File: src/rtl/hazard_pkg.sv
// Shared types and encodings for the decode-stage hazard/forwarding controller.
// Tags describe the destination write carried by each downstream pipeline stage.
package hazard_pkg;

    localparam logic [1:0] SEL_RF = 2'b00;
    localparam logic [1:0] SEL_EX = 2'b01;
    localparam logic [1:0] SEL_DM = 2'b10;
    localparam logic [1:0] SEL_WB = 2'b11;

    localparam logic [4:0] REG_ZERO = 5'd0;

    typedef enum logic {
        RUN,
        STALL
    } state_t;

    typedef struct packed {
        logic [4:0] rw;
        logic       wr_en;
        logic       is_load;
    } tag_t;

    localparam tag_t BUBBLE = tag_t'{rw: 5'd0, wr_en: 1'b0, is_load: 1'b0};

    function automatic logic tag_hits(input tag_t t, input logic [4:0] src);
        return t.wr_en && (t.rw == src);
    endfunction

endpackage

File: src/rtl/hazard_forward_ctrl_if.sv
// Decode-side request and register-bank control bundle of the hazard controller.
// The slave side is the controller; the master side is the decode stage/datapath.
interface hazard_forward_ctrl_if;

    logic       instr_valid;
    logic [4:0] RA;
    logic [4:0] RB;
    logic [4:0] RW_id;
    logic       wr_en_id;
    logic       is_load_id;
    logic       imm_sel_id;
    logic       flush;

    logic [1:0] mux_sel_A;
    logic [1:0] mux_sel_B;
    logic       imm_sel;
    logic       stall;
    logic [4:0] RW_dm;
    logic [4:0] RW_wb;
    logic       wb_en;

    modport master (
        output instr_valid, RA, RB, RW_id, wr_en_id, is_load_id, imm_sel_id, flush,
        input  mux_sel_A, mux_sel_B, imm_sel, stall, RW_dm, RW_wb, wb_en
    );

    modport slave (
        input  instr_valid, RA, RB, RW_id, wr_en_id, is_load_id, imm_sel_id, flush,
        output mux_sel_A, mux_sel_B, imm_sel, stall, RW_dm, RW_wb, wb_en
    );

endinterface

File: src/rtl/fwd_select.sv
// Picks the forwarding source for one operand: the youngest stage writing the
// requested register wins, and register 0 is never forwarded.
module fwd_select
    import hazard_pkg::*;
(
    input  logic [4:0] src,
    input  tag_t       ex_tag,
    input  tag_t       dm_tag,
    input  tag_t       wb_tag,
    output logic [1:0] sel
);

    // Load-ness only matters to the stall decision, not to source selection.
    logic unused_load_bits;
    assign unused_load_bits = ex_tag.is_load ^ dm_tag.is_load ^ wb_tag.is_load;

    always_comb begin
        sel = SEL_RF;
        if (src == REG_ZERO) begin
            sel = SEL_RF;
        end else if (tag_hits(ex_tag, src)) begin
            sel = SEL_EX;
        end else if (tag_hits(dm_tag, src)) begin
            sel = SEL_DM;
        end else if (tag_hits(wb_tag, src)) begin
            sel = SEL_WB;
        end
    end

endmodule

File: src/rtl/hazard_forward_ctrl.sv
// Hazard controller: tracks EX/DM/WB destination tags, forwards operands and
// inserts a single bubble on a load-use hazard; flush squashes the decode slot.
module hazard_forward_ctrl
    import hazard_pkg::*;
(
    input  logic                 clk,
    input  logic                 rst,
    hazard_forward_ctrl_if.slave bus
);

    tag_t       ex_tag;
    tag_t       dm_tag;
    tag_t       wb_tag;
    tag_t       id_tag;
    state_t     state;
    logic       load_use;
    logic       stall_now;
    logic       imm_sel_q;
    logic [1:0] sel_a;
    logic [1:0] sel_b_raw;

    assign id_tag = tag_t'{rw: bus.RW_id, wr_en: bus.wr_en_id, is_load: bus.is_load_id};

    // A load in EX cannot be forwarded yet, so a consumer right behind it must wait a cycle.
    assign load_use = bus.instr_valid && ex_tag.is_load && ex_tag.wr_en &&
                      (ex_tag.rw != REG_ZERO) &&
                      ((ex_tag.rw == bus.RA) || ((ex_tag.rw == bus.RB) && !bus.imm_sel_id));

    assign stall_now = (state == RUN) && load_use && !bus.flush;

    fwd_select u_fwd_a (
        .src    (bus.RA),
        .ex_tag (ex_tag),
        .dm_tag (dm_tag),
        .wb_tag (wb_tag),
        .sel    (sel_a)
    );

    fwd_select u_fwd_b (
        .src    (bus.RB),
        .ex_tag (ex_tag),
        .dm_tag (dm_tag),
        .wb_tag (wb_tag),
        .sel    (sel_b_raw)
    );

    // Older writes keep draining to WB even while decode is stalled or squashed.
    always_ff @(posedge clk) begin
        if (rst) begin
            ex_tag    <= BUBBLE;
            dm_tag    <= BUBBLE;
            wb_tag    <= BUBBLE;
            imm_sel_q <= 1'b0;
            state     <= RUN;
        end else begin
            wb_tag <= dm_tag;
            dm_tag <= ex_tag;
            if (bus.instr_valid && !stall_now && !bus.flush) begin
                ex_tag <= id_tag;
            end else begin
                ex_tag <= BUBBLE;
            end
            if (!stall_now) begin
                imm_sel_q <= bus.imm_sel_id;
            end
            if (bus.flush) begin
                state <= RUN;
            end else begin
                case (state)
                    RUN:     state <= load_use ? STALL : RUN;
                    STALL:   state <= RUN;
                    default: state <= RUN;
                endcase
            end
        end
    end

    assign bus.mux_sel_A = sel_a;
    assign bus.mux_sel_B = bus.imm_sel_id ? SEL_RF : sel_b_raw;
    assign bus.stall     = stall_now;
    assign bus.imm_sel   = imm_sel_q;
    assign bus.RW_dm     = dm_tag.rw;
    assign bus.RW_wb     = wb_tag.rw;
    assign bus.wb_en     = wb_tag.wr_en;

endmodule

File: src/flat_wrapper.sv
// flat-port wrapper written by rule: the top's interface ports become plain ports
module hazard_forward_ctrl_flat import hazard_pkg::*;
  (clk, rst, bus_instr_valid, bus_RA, bus_RB, bus_RW_id, bus_wr_en_id, bus_is_load_id, bus_imm_sel_id, bus_flush, bus_mux_sel_A, bus_mux_sel_B, bus_imm_sel, bus_stall, bus_RW_dm, bus_RW_wb, bus_wb_en);
  hazard_forward_ctrl_if bus_i ();
  input  logic clk;
  input  logic rst;
  input wire logic [$bits(bus_i.instr_valid)-1:0] bus_instr_valid;
  input wire logic [$bits(bus_i.RA)-1:0] bus_RA;
  input wire logic [$bits(bus_i.RB)-1:0] bus_RB;
  input wire logic [$bits(bus_i.RW_id)-1:0] bus_RW_id;
  input wire logic [$bits(bus_i.wr_en_id)-1:0] bus_wr_en_id;
  input wire logic [$bits(bus_i.is_load_id)-1:0] bus_is_load_id;
  input wire logic [$bits(bus_i.imm_sel_id)-1:0] bus_imm_sel_id;
  input wire logic [$bits(bus_i.flush)-1:0] bus_flush;
  output wire logic [$bits(bus_i.mux_sel_A)-1:0] bus_mux_sel_A;
  output wire logic [$bits(bus_i.mux_sel_B)-1:0] bus_mux_sel_B;
  output wire logic [$bits(bus_i.imm_sel)-1:0] bus_imm_sel;
  output wire logic [$bits(bus_i.stall)-1:0] bus_stall;
  output wire logic [$bits(bus_i.RW_dm)-1:0] bus_RW_dm;
  output wire logic [$bits(bus_i.RW_wb)-1:0] bus_RW_wb;
  output wire logic [$bits(bus_i.wb_en)-1:0] bus_wb_en;
  assign bus_i.instr_valid = bus_instr_valid;
  assign bus_i.RA = bus_RA;
  assign bus_i.RB = bus_RB;
  assign bus_i.RW_id = bus_RW_id;
  assign bus_i.wr_en_id = bus_wr_en_id;
  assign bus_i.is_load_id = bus_is_load_id;
  assign bus_i.imm_sel_id = bus_imm_sel_id;
  assign bus_i.flush = bus_flush;
  assign bus_mux_sel_A = bus_i.mux_sel_A;
  assign bus_mux_sel_B = bus_i.mux_sel_B;
  assign bus_imm_sel = bus_i.imm_sel;
  assign bus_stall = bus_i.stall;
  assign bus_RW_dm = bus_i.RW_dm;
  assign bus_RW_wb = bus_i.RW_wb;
  assign bus_wb_en = bus_i.wb_en;
  hazard_forward_ctrl u_core (.clk(clk), .rst(rst), .bus(bus_i));
endmodule
File: config.mk
export PLATFORM = ihp-sg13g2
export DESIGN_NAME = hazard_forward_ctrl_flat
export DESIGN_NICKNAME = d
export VERILOG_FILES = /design/src/rtl/hazard_pkg.sv /design/src/rtl/hazard_forward_ctrl_if.sv /design/src/rtl/fwd_select.sv /design/src/rtl/hazard_forward_ctrl.sv /design/src/flat_wrapper.sv
export SDC_FILE = /design/constraint.sdc
export NUM_CORES = 1
export LEC_CHECK = 0
export ABC_CLOCK_PERIOD_IN_PS = 1200
export BUFFER_PORTS_ARGS = -buffer_cell sg13g2_buf_2
export CAP_MARGIN = 40
export CORE_MARGIN = 25
export CORE_UTILIZATION = 54
export DETAILED_ROUTE_END_ITERATION = 10
export MAX_ROUTING_LAYER = Metal4
export PLACE_DENSITY_LB_ADDON = 0.3
export SYNTH_ARGS = -nofsm -noshare
export SYNTH_HDL_FRONTEND = slang
export SYNTH_HIERARCHICAL = 1
export SYNTH_SLANG_ARGS = --single-unit
File: constraint.sdc
create_clock -name clk -period 1.2 [get_ports clk]
set_input_delay 0.12 -clock clk [delete_from_list [all_inputs] [get_ports clk]]
set_output_delay 0.12 -clock clk [all_outputs]
set_load 0.01 [all_outputs]
==> results.md, run 1 <==
* Status: complete, but fails checks
* Failing checks: negative setup slack
* I/O Pins at 39
* IO Port Bufs at 38
* Global placement routability congestion at 0.715
* Wire length of the first global-routing pass at ~8000 microns
* Fin. Hold Viols at 0
* Minimum clock period at approximately 1.3 ns
* 1st-pass router iterations at 4
* Largest net degree at the start of global routing at 9
* Routed wire per std cell at roughly 24 microns
* Rows at 17
* CTS Hold Buffers Added at 0
* Via count of the first global-routing pass at 1,172
* Worst Path Class, Setup: reg -> out
* Vias at 1,204
* Worst Tran Pin Value at roughly 0.17 ns
* WP data arrival at around 1.2 ns
* RSZ-0062 raised after global routing: true
* Crit-path slowest cell: dfrbpq_2
* Class of the worst hold path: in -> reg
* # DRC at 0
* CTS sink cnt at 21
* Starting Density at a little under three fifths
* Routed wire length at around 5300 microns
* Worst-Skew Late Latency at 0.20 ns
* CTS root buf: buf_2
* Max Slew Vio Count at 0
* Initial antenna violation count at 0
* Antenna viol nets, final at 0
* DR iter-0 viols at about 90
* Layout cell share with drive strength beyond 1 at 32.3%
* Critical path's largest stage delay at 0.21 ns
* Area Overhead vs Synth at 30.3%
* Fin area at about 3100 sq um
* Instance area at placement at 2840 sq um
* Synth Warn # at 6
* Clk buf depth at 2
* Leak pwr at 0.0879 uW
* Commonest non-fill, non-tap cells in the layout: buf_2 (47), xor2_1 (34), tiehi (21), buf_1 (17), nor2b_1 (14)
* Max IR drop VDD at between 0.004 and 0.005 V
* # nets final at approximately 240
* Worst slew margin at about 93%
* Final setup viols at 4
* Commonest non-fill, non-tap cell in the layout: buf_2
* # Taps at 0
* Total core area at 4260 sq um
* P per Cell Area at approximately 440 nW/um^2
* Fmax at approximately 790 MHz
* CTS tree: done
* Mapped cell area at about 2400 sq um
* GR Util All Layers at between 7 and 8%
* Clk_skew at roughly 0.0084 ns
* Clk slew on worst S/H paths at about 0.060 ns
* Max-Cap Viols at 0
* Grt ovf at 0
* Number of buffers created by CTS at 5
* Crit-path cells: xor2_1 > nor4_2 > and4_1 > a21o_1 > nor2b_2 > buf_2
* Req. time, crit path at 1.08 ns
* Final worst path period share at 106%
* Crit path max fanout at 3
* Max-fanout violation count at 0
* Final core occ at roughly three quarters
* CP startpoint kind: flop
* Die area at around 14,000 sq um
* Die W at 117 microns
* Die Y at about 120 microns
* CTS H-Tree Depth at 2
* CP endpoint kind: output pin
* # diodes at 0
* Final Worst Setup Slack at -0.0733 ns
* Vias per inst at approximately 5.4
* WHS at ~0.059 ns
* Post-DP HPWL at around 4000 microns
* Avg Cell Area, Syn at about 16 sq um
* Synth Instances at 147
-- per-layer routing --
layer	wire [microns]	vias up	part of all wire, %	track usage, %
Metal1	-	627	-	-
Metal5	0	-	0	-
Metal3	2170	55	41	7.90
Metal4	241	0	4.6	0
Metal2	2840	522	54	14.0
-- per-stage QoR --
step | worst slack [ns] | total power (uW) | TNS (ns) | instances
final | -0.0733 | 1370 | -0.185 | 223
after global routing | -0.151 | 1430 | -0.684 | 223
after CTS | -0.0761 | 1370 | -0.153 | 220
after detailed placement | 0.0372 | 1120 | 0 | 196
after global placement | 0.101 | 1110 | 0 | 196
after floorplan | 0.136 | 1060 | 0 | 167
-- cell type report --
| class | instances | area [sq um] |
|---|---|---|
| Fill cell | 195 | 1110 |
| Multi-Input combinational cell | 105 | 1320 |
| Inverter | 8 | 43.5 |
| Timing Repair Buffer | 60 | 519 |
| Clock buffer | 5 | 45.4 |
| Tie cell | 21 | 152 |
| Sequential cell | 21 | 1050 |
| Clock inverter | 3 | 16.3 |
-- worst paths after layout --
check,startpoint,endpoint,slack [ns],cells after the start
worst max-delay path,u_core/ex_tag[4],bus_mux_sel_B[0],-0.07,6
worst min-delay path,bus_wr_en_id,u_core/ex_tag[1],0.06,3
worst max register to register,u_core/ex_tag[3],u_core/bus.imm_sel,0.02,7
worst min register to register,u_core/bus.RW_dm[4],u_core/bus.RW_wb[4],0.31,1
-- critical path, delay by kind of cell, from the launching register on --
family | cells | cell delay [ns]
flops | 1 | 0.21
buf+inv | 1 | 0.08
compound gates | 1 | 0.07
xor+xnor | 1 | 0.14
simple gates | 3 | 0.45
-- timing repair --
item | CTS | global route
pin swaps | 16 | 14
setup endpoints to repair | 5 | 13
gates resized for setup | 15 | 10
setup buffers | 16 | 3
-- power by group --
group          switching [uW]  total (uW)  internal [uW]
clock network             157         248           90.8
registers                9.10         966            957
logic                    85.8         160           73.8
-- flip-flops by register name (all words and copies together), names as in the netlist --
register and count:
u_core/bus.RW_wb 5, u_core/ex_tag 7, u_core/bus.imm_sel 1, u_core/state 1, u_core/bus.wb_en 1, u_core/dm_tag 1
u_core/bus.RW_dm 5
Note: power is estimated with default switching activity, not from simulation.
==> run 2, diff against run 1 <==
CORE_UTILIZATION = 52   (was 54)
SYNTH_HIERARCHICAL = not set   (was 1)
==> results.md, run 2 <==
* Status: complete, but fails checks
* Failing checks: negative setup slack
* Synth Instances at 127 (-14%)
* 1st-pass router iterations at 4 (unchanged)
* Final worst path period share at 107% (+1.2 points)
* Req. time, crit path at 1.08 ns (about the same)
* Max Slew Vio Count at 0 (unchanged)
* Yosys top cell by area: dfrbpq_1
* Fmax at 777 MHz (-1.1%)
* Die W at 114 microns (-2.2%)
* Antenna viol nets, final at 0 (unchanged)
* Routed wire per std cell at 24.1 microns (+2.5%)
* Minimum clock period at 1.29 ns (+0.0145 ns)
* Post-Place Cells at 181 (-7.7%)
* Setup TNS at -0.253 ns (-0.0680 ns)
* Commonest non-fill, non-tap cell in the layout: buf_2
* Area Overhead vs Synth at 31.3%
* Worst-Skew Late Latency at 0.19 ns (about the same)
* Vias at 1,018 (-15%)
* Class of the worst hold path: in -> reg
* Clk buf depth at 2 (unchanged)
* # nets final at 219 (-10%)
* GR Util All Layers at 7.13% (-0.23 points)
* Worst slew margin at 90.7% (-2.5 points)
* Top cell type's share of synthesized area at between 40% and 50%
* Avg Cell Area, Syn at 17.0 sq um (+3.2%)
* I/O Pins at 39 (unchanged)
* CTS root buf: buf_2
* CTS tree: done
* Ys flop type: dfrbpq_1
* Share of total power in the clock network at 17.8% (-0.2 points)
* Gate power share at 9.7% (-1.9 points)
* Cell Count, Final, Fillers Out at 198 (-11%)
* Leak pwr at 0.0783 uW (-11%)
* RSZ-0062 raised after global routing: true
* Worst Path Class, Setup: reg -> out
* Reg power frac at 72.5% (+2.2 points)
* Setup WS pre-CTS at 0.0502 ns (+0.0130 ns)
* # diodes at 0 (unchanged)
* Clk slew on worst S/H paths at 0.06 ns (about the same)
* Synth Warn # at 1 (-5)
* Flip-flop count of the largest register after layout at 7 (unchanged)
* Number of buffers created by CTS at 5 (unchanged)
* Wire length of the first global-routing pass at 7100 microns (-11%)
* Mapped cell area at 2160 sq um (-11%)
* Sw Share at 16.8% (-1.5 points)
* Initial antenna violation count at 0 (unchanged)
* Via count of the first global-routing pass at 1,028 (-12%)
* Final setup viols at 4 (unchanged)
* Layout cell share with drive strength beyond 1 at 33.8% (+1.6 points)
* Metal2 WL at 2640 microns (-7.1%)
* Crit path max fanout at 3 (unchanged)
* WP data arrival at 1.17 ns (+0.02 ns)
* Routed wl Metal3 at 2040 microns (-5.9%)
* Total net switching power at 224 uW (-11%)
* Largest net degree at the start of global routing at 9 (unchanged)
* Total core area at 3860 sq um (-9.3%)
* Vias per inst at 5.14 (-4.8%)
* Post-synth top cells: xor2_1 (26), dfrbpq_1 (21), nor2b_1 (16)
* Max-fanout violation count at 0 (unchanged)
* Max IR drop VDD at 0.00565 V (+20%)
* Top cells by area, synth: dfrbpq_1 (48%), xor2_1 (18%), nor2b_1 (6.7%)
* CTS Hold Buffers Added at 0 (unchanged)
* Yosys reg bits at 21
* Global placement routability congestion at 0.678 (-5.1%)
* Rows at 16 (-1)
* Grt ovf at 0 (unchanged)
* # DRC at 0 (unchanged)
* Final Worst Setup Slack at -0.0877 ns (-0.0145 ns)
* IO Port Bufs at 38 (unchanged)
* Max-Cap Viols at 0 (unchanged)
* P per Cell Area at 471 nW/um^2 (+7.9%)
* Fin. Hold Viols at 0 (unchanged)
* CP endpoint kind: output pin
* Clk_skew at 0.00494 ns (-0.00348 ns)
* Routed wire length at 4780 microns (-9.0%)
* Die area at 13,100 sq um (-4.3%)
* Seq/Total Area, Yosys at around 48%
* Final core occ at 73.3% (-0.65 points)
* Wire length on Metal4 at 96 microns (-60%)
* Die Y at 114 microns (-2.2%)
* DR iter-0 viols at 78 (-15%)
* Int Power at 1110 uW (-1.1%)
* Worst Tran Pin Value at 0.233 ns (+0.0625 ns)
* Top-count cell post-synth: xor2_1
* WHS at 0.0681 ns (+0.00957 ns)
* CTS H-Tree Depth at 2 (unchanged)
* Commonest non-fill, non-tap cells in the layout: buf_2 (44), xor2_1 (26), tiehi (21), nor2b_1 (16), dfrbpq_2 (14)
* Post-DP HPWL at 3850 microns (-2.2%)
* CTS sink cnt at 21 (unchanged)
* Most flops, register: u_core.ex_tag
* # Taps at 0 (unchanged)
* Starting Density at 55.8% (-0.95 points)
* Synth cell types at 22
* CP startpoint kind: flop
* Highest layer used for signal routing: Metal4
==> run 2: power groups by stage <==
stage	sequential (uW)	combinational [uW]	clock (uW)
3_3_place_gp	979	112	0
2_1_floorplan	978	63.7	0
5_1_grt	965	142	274
6_report	966	130	237
4_1_cts	964	123	246
3_5_place_dp	979	119	0
==> run 2: kinds of logic after synthesis <==
logic type | synth area share [%]
other | 0.337
flip-flops | 47.7
buffers and inverters | 4.29
XOR/XNOR | 20.2
AO/OA/AOI/OAI | 2.44
multiplexers | 0.842
AND/OR/NAND/NOR | 24.2
==> run 2: layout make-up <==
type                            count  area [sq um]
Multi-Input combinational cell     90          1070
Sequential cell                    21          1050
Clock buffer                        5          45.4
Tie cell                           21           152
Clock inverter                      3          16.3
Timing Repair Buffer               49           443
Fill cell                         187          1030
Inverter                            9          49.0
==> run 2: repair_timing <==
| item | 4_1_cts | 5_1_grt |
|---|---|---|
| setup buffers | 3 | 6 |
| pin swaps | 10 | 9 |
| setup endpoints to repair | 5 | 13 |
| resized for setup | 13 | 6 |
==> run 2: final timing paths <==
kind,endpoint,slack [ns],from,depth (start not counted)
max,bus_mux_sel_B[0],-0.09,u_core.bus.RW_wb[1],6
min,u_core.ex_tag[4],0.07,bus_RW_id[2],3
max reg2reg,u_core.bus.imm_sel,0.06,u_core.ex_tag[6],6
min reg2reg,u_core.bus.RW_dm[2],0.31,u_core.ex_tag[4],1
==> run 2: metal layers <==
layer | vias up | GRT usage [%]
Metal5 | - | -
Metal2 | 448 | 13.6
Metal4 | 0 | 0
Metal3 | 25 | 7.68
Metal1 | 545 | -
==> run 2: critical path, stage by stage, from the launching register on <==
cell	delay (ns)
dfrbpq_2	0.21
xor2_1	0.11
nor4_2	0.15
and3_1	0.17
nand2_2	0.05
a221oi_1	0.16
buf_2	0.13
==> run 2: through the flow <==
| step | area [sq um] | power, uW |
|---|---|---|
| floorplan | 2300 | 1040 |
| global placement | 2620 | 1090 |
| detailed placement | 2620 | 1100 |
| CTS | 2760 | 1330 |
| global route | 2830 | 1380 |
| finish | 2830 | 1330 |
==> run 3, diff against run 2 <==
TNS_END_PERCENT = 50   (was not set)
==> results.md, run 3 (synthesized netlist as in run 2, its figures left out) <==
* Status: complete, but fails checks
* Failing checks: negative setup slack
* # nets final at 219 (unchanged)
* Minimum clock period at 1.29 ns (-0.00194 ns)
* Hold path depth at 3 (unchanged)
* Final Worst Setup Slack at -0.0858 ns (+0.00194 ns)
* IO Port Bufs at 38 (unchanged)
* # diodes at 0 (unchanged)
* Max-fanout violation count at 0 (unchanged)
* Commonest non-fill, non-tap cell in the layout: buf_2
* Clk_skew at 0.00266 ns (-0.00228 ns)
* CP endpoint kind: output pin
* Clk slew on worst S/H paths at 0.06 ns (about the same)
* Crit path max fanout at 3 (unchanged)
* Commonest non-fill, non-tap cells in the layout: buf_2 (44), xor2_1 (26), tiehi (21), nor2b_1 (16), dfrbpq_2 (14)
* Flip-flop count of the largest register after layout at 7 (unchanged)
* CTS tree: done
* Clk buf depth at 2 (unchanged)
* Fmax at 778 MHz (+0.15%)
* Class of the worst hold path: in -> reg
* Number of buffers created by CTS at 5 (unchanged)
* Leak pwr at 0.0783 uW (about the same)
* Metal2 WL at 2590 microns (-2.0%)
* Hold Startpoint: bus_RW_id[2]
* Worst slew margin at 90.6% (about the same)
* Post-DP HPWL at 3850 microns (unchanged)
* Setup TNS at -0.233 ns (+0.0192 ns)
* Hold endpoint: u_core.ex_tag[4]
* Fin. Hold Viols at 0 (unchanged)
* CTS sink cnt at 21 (unchanged)
* Register area at 1050 sq um (unchanged)
* Largest net degree at the start of global routing at 9 (unchanged)
* Worst Path Class, Setup: reg -> out
* Max-Cap Viols at 0 (unchanged)
* Area Overhead vs Synth at 31.3% (unchanged)
* CTS H-Tree Depth at 2 (unchanged)
* CTS Hold Buffers Added at 0 (unchanged)
* Starting Density at 55.8% (unchanged)
* P per Cell Area at 470 nW/um^2 (-0.22%)
* R2r worst-path depth at 6 (unchanged)
* Max Slew Vio Count at 0 (unchanged)
* I/O Pins at 39 (unchanged)
* CP startpoint kind: flop
* Vias at 996 (-2.2%)
* Wire length of the first global-routing pass at 6930 microns (-2.3%)
* Total core area at 3860 sq um (unchanged)
* Final worst path period share at 107% (-0.16 points)
* Grt ovf at 0 (unchanged)
* Setup WS pre-CTS at 0.0502 ns (unchanged)
* Max IR drop VDD at 0.00563 V (-0.31%)
* Initial antenna violation count at 0 (unchanged)
* Area taken by multi-input logic gates at 1070 sq um (unchanged)
* Routed wl Metal3 at 2030 microns (-0.64%)
* Worst Tran Pin Value at 0.235 ns (+0.00183 ns)
* Final core occ at 73.3% (unchanged)
* Rows at 16 (unchanged)
* CTS root buf: buf_2
* Die W at 114 microns (unchanged)
* # DRC at 0 (unchanged)
* WP data arrival at 1.17 ns (about the same)
* Layout cell share with drive strength beyond 1 at 33.8% (unchanged)
* FILL cells at 187 (unchanged)
* Via count of the first global-routing pass at 1,009 (-1.8%)
* Worst-Skew Late Latency at 0.19 ns (about the same)
* Routed wire per std cell at 23.8 microns (-1.2%)
* RSZ-0062 raised after global routing: true
* Critical R2R Capture: u_core.bus.imm_sel
* Die area at 13,100 sq um (unchanged)
* GR Util All Layers at 6.96% (-0.18 points)
* # Taps at 0 (unchanged)
* 1st-pass router iterations at 4 (unchanged)
* Die Y at 114 microns (unchanged)
* WHS at 0.0691 ns (+0.00103 ns)
* DR iter-0 viols at 70 (-10%)
* Req. time, crit path at 1.08 ns (about the same)
* Routed wire length at 4720 microns (-1.2%)
* Design Power at 1330 uW (-0.22%)
* Global placement routability congestion at 0.678 (unchanged)
* Antenna viol nets, final at 0 (unchanged)
* Setup slack, reg-to-reg at 0.07 ns (about the same)
* FF-to-FF Start: u_core.ex_tag[2]
* Final setup viols at 4 (unchanged)
* Most flops, register: u_core.ex_tag
* Vias per inst at 5.03 (-2.2%)
* Wire length on Metal4 at 103 microns (+7.3%)
## run 3: cell counts in the layout (fill, tap and decap cells not counted)
No cell type changed its count.
## run 3: timing repair
action | in CTS | in global routing
setup endpoints to repair | 5 | 12
gates cloned | 0 | 0
resized for setup | 11 | 8
setup buffers | 1 | 8
pin swaps | 7 | 9
## run 3: area by class of cell
class	instances	area share (%)
clock inverter	3	0.577
sequential	21	37.2
timing repair buffer	49	15.6
tie	21	5.38
clock buffer	5	1.60
inverter	9	1.73
multi-input combinational	90	37.8
## run 3: power breakdown
group          internal (uW)  switching, uW
clock network           90.6            144
logic                   59.8           69.0
registers                959           8.00
total                   1110            221
## run 3: worst max path at each step
| stage | from | slack [ns] | cells past startpoint | endpoint |
|---|---|---|---|---|
| floorplan | u_core.ex_tag[3] | 0.21 | 5 | u_core.bus.imm_sel |
| global placement | u_core.ex_tag[3] | 0.11 | 5 | u_core.ex_tag[5] |
| detailed placement | u_core.ex_tag[2] | 0.05 | 5 | u_core.ex_tag[3] |
| CTS | u_core.bus.RW_wb[0] | -0.08 | 6 | bus_mux_sel_B[0] |
| global route | u_core.bus.RW_wb[1] | -0.17 | 6 | bus_mux_sel_B[0] |
| finish | u_core.bus.RW_wb[1] | -0.09 | 6 | bus_mux_sel_B[0] |
## run 3: stage by stage
step / cell area (sq um) / std cells
final: 2830 / 198
after global routing: 2830 / 198
after floorplan: 2300 / 147
after CTS: 2750 / 190
after detailed placement: 2620 / 181
after global placement: 2620 / 181
## run 3: routing by layer
metal   up-vias  GRT usage (%)  part of all wire, %
Metal5        -              -                    0
Metal4        0              0                  2.2
Metal3       21           7.62                   43
Metal2      430           13.0                   55
Metal1      545              -                    -
## run 3: critical path: stages (launching register included)
cell      delay (ns)
dfrbpq_2        0.21
xor2_1          0.11
nor4_2          0.15
and3_1          0.18
nand2_2         0.05
a221oi_1        0.15
buf_2           0.13
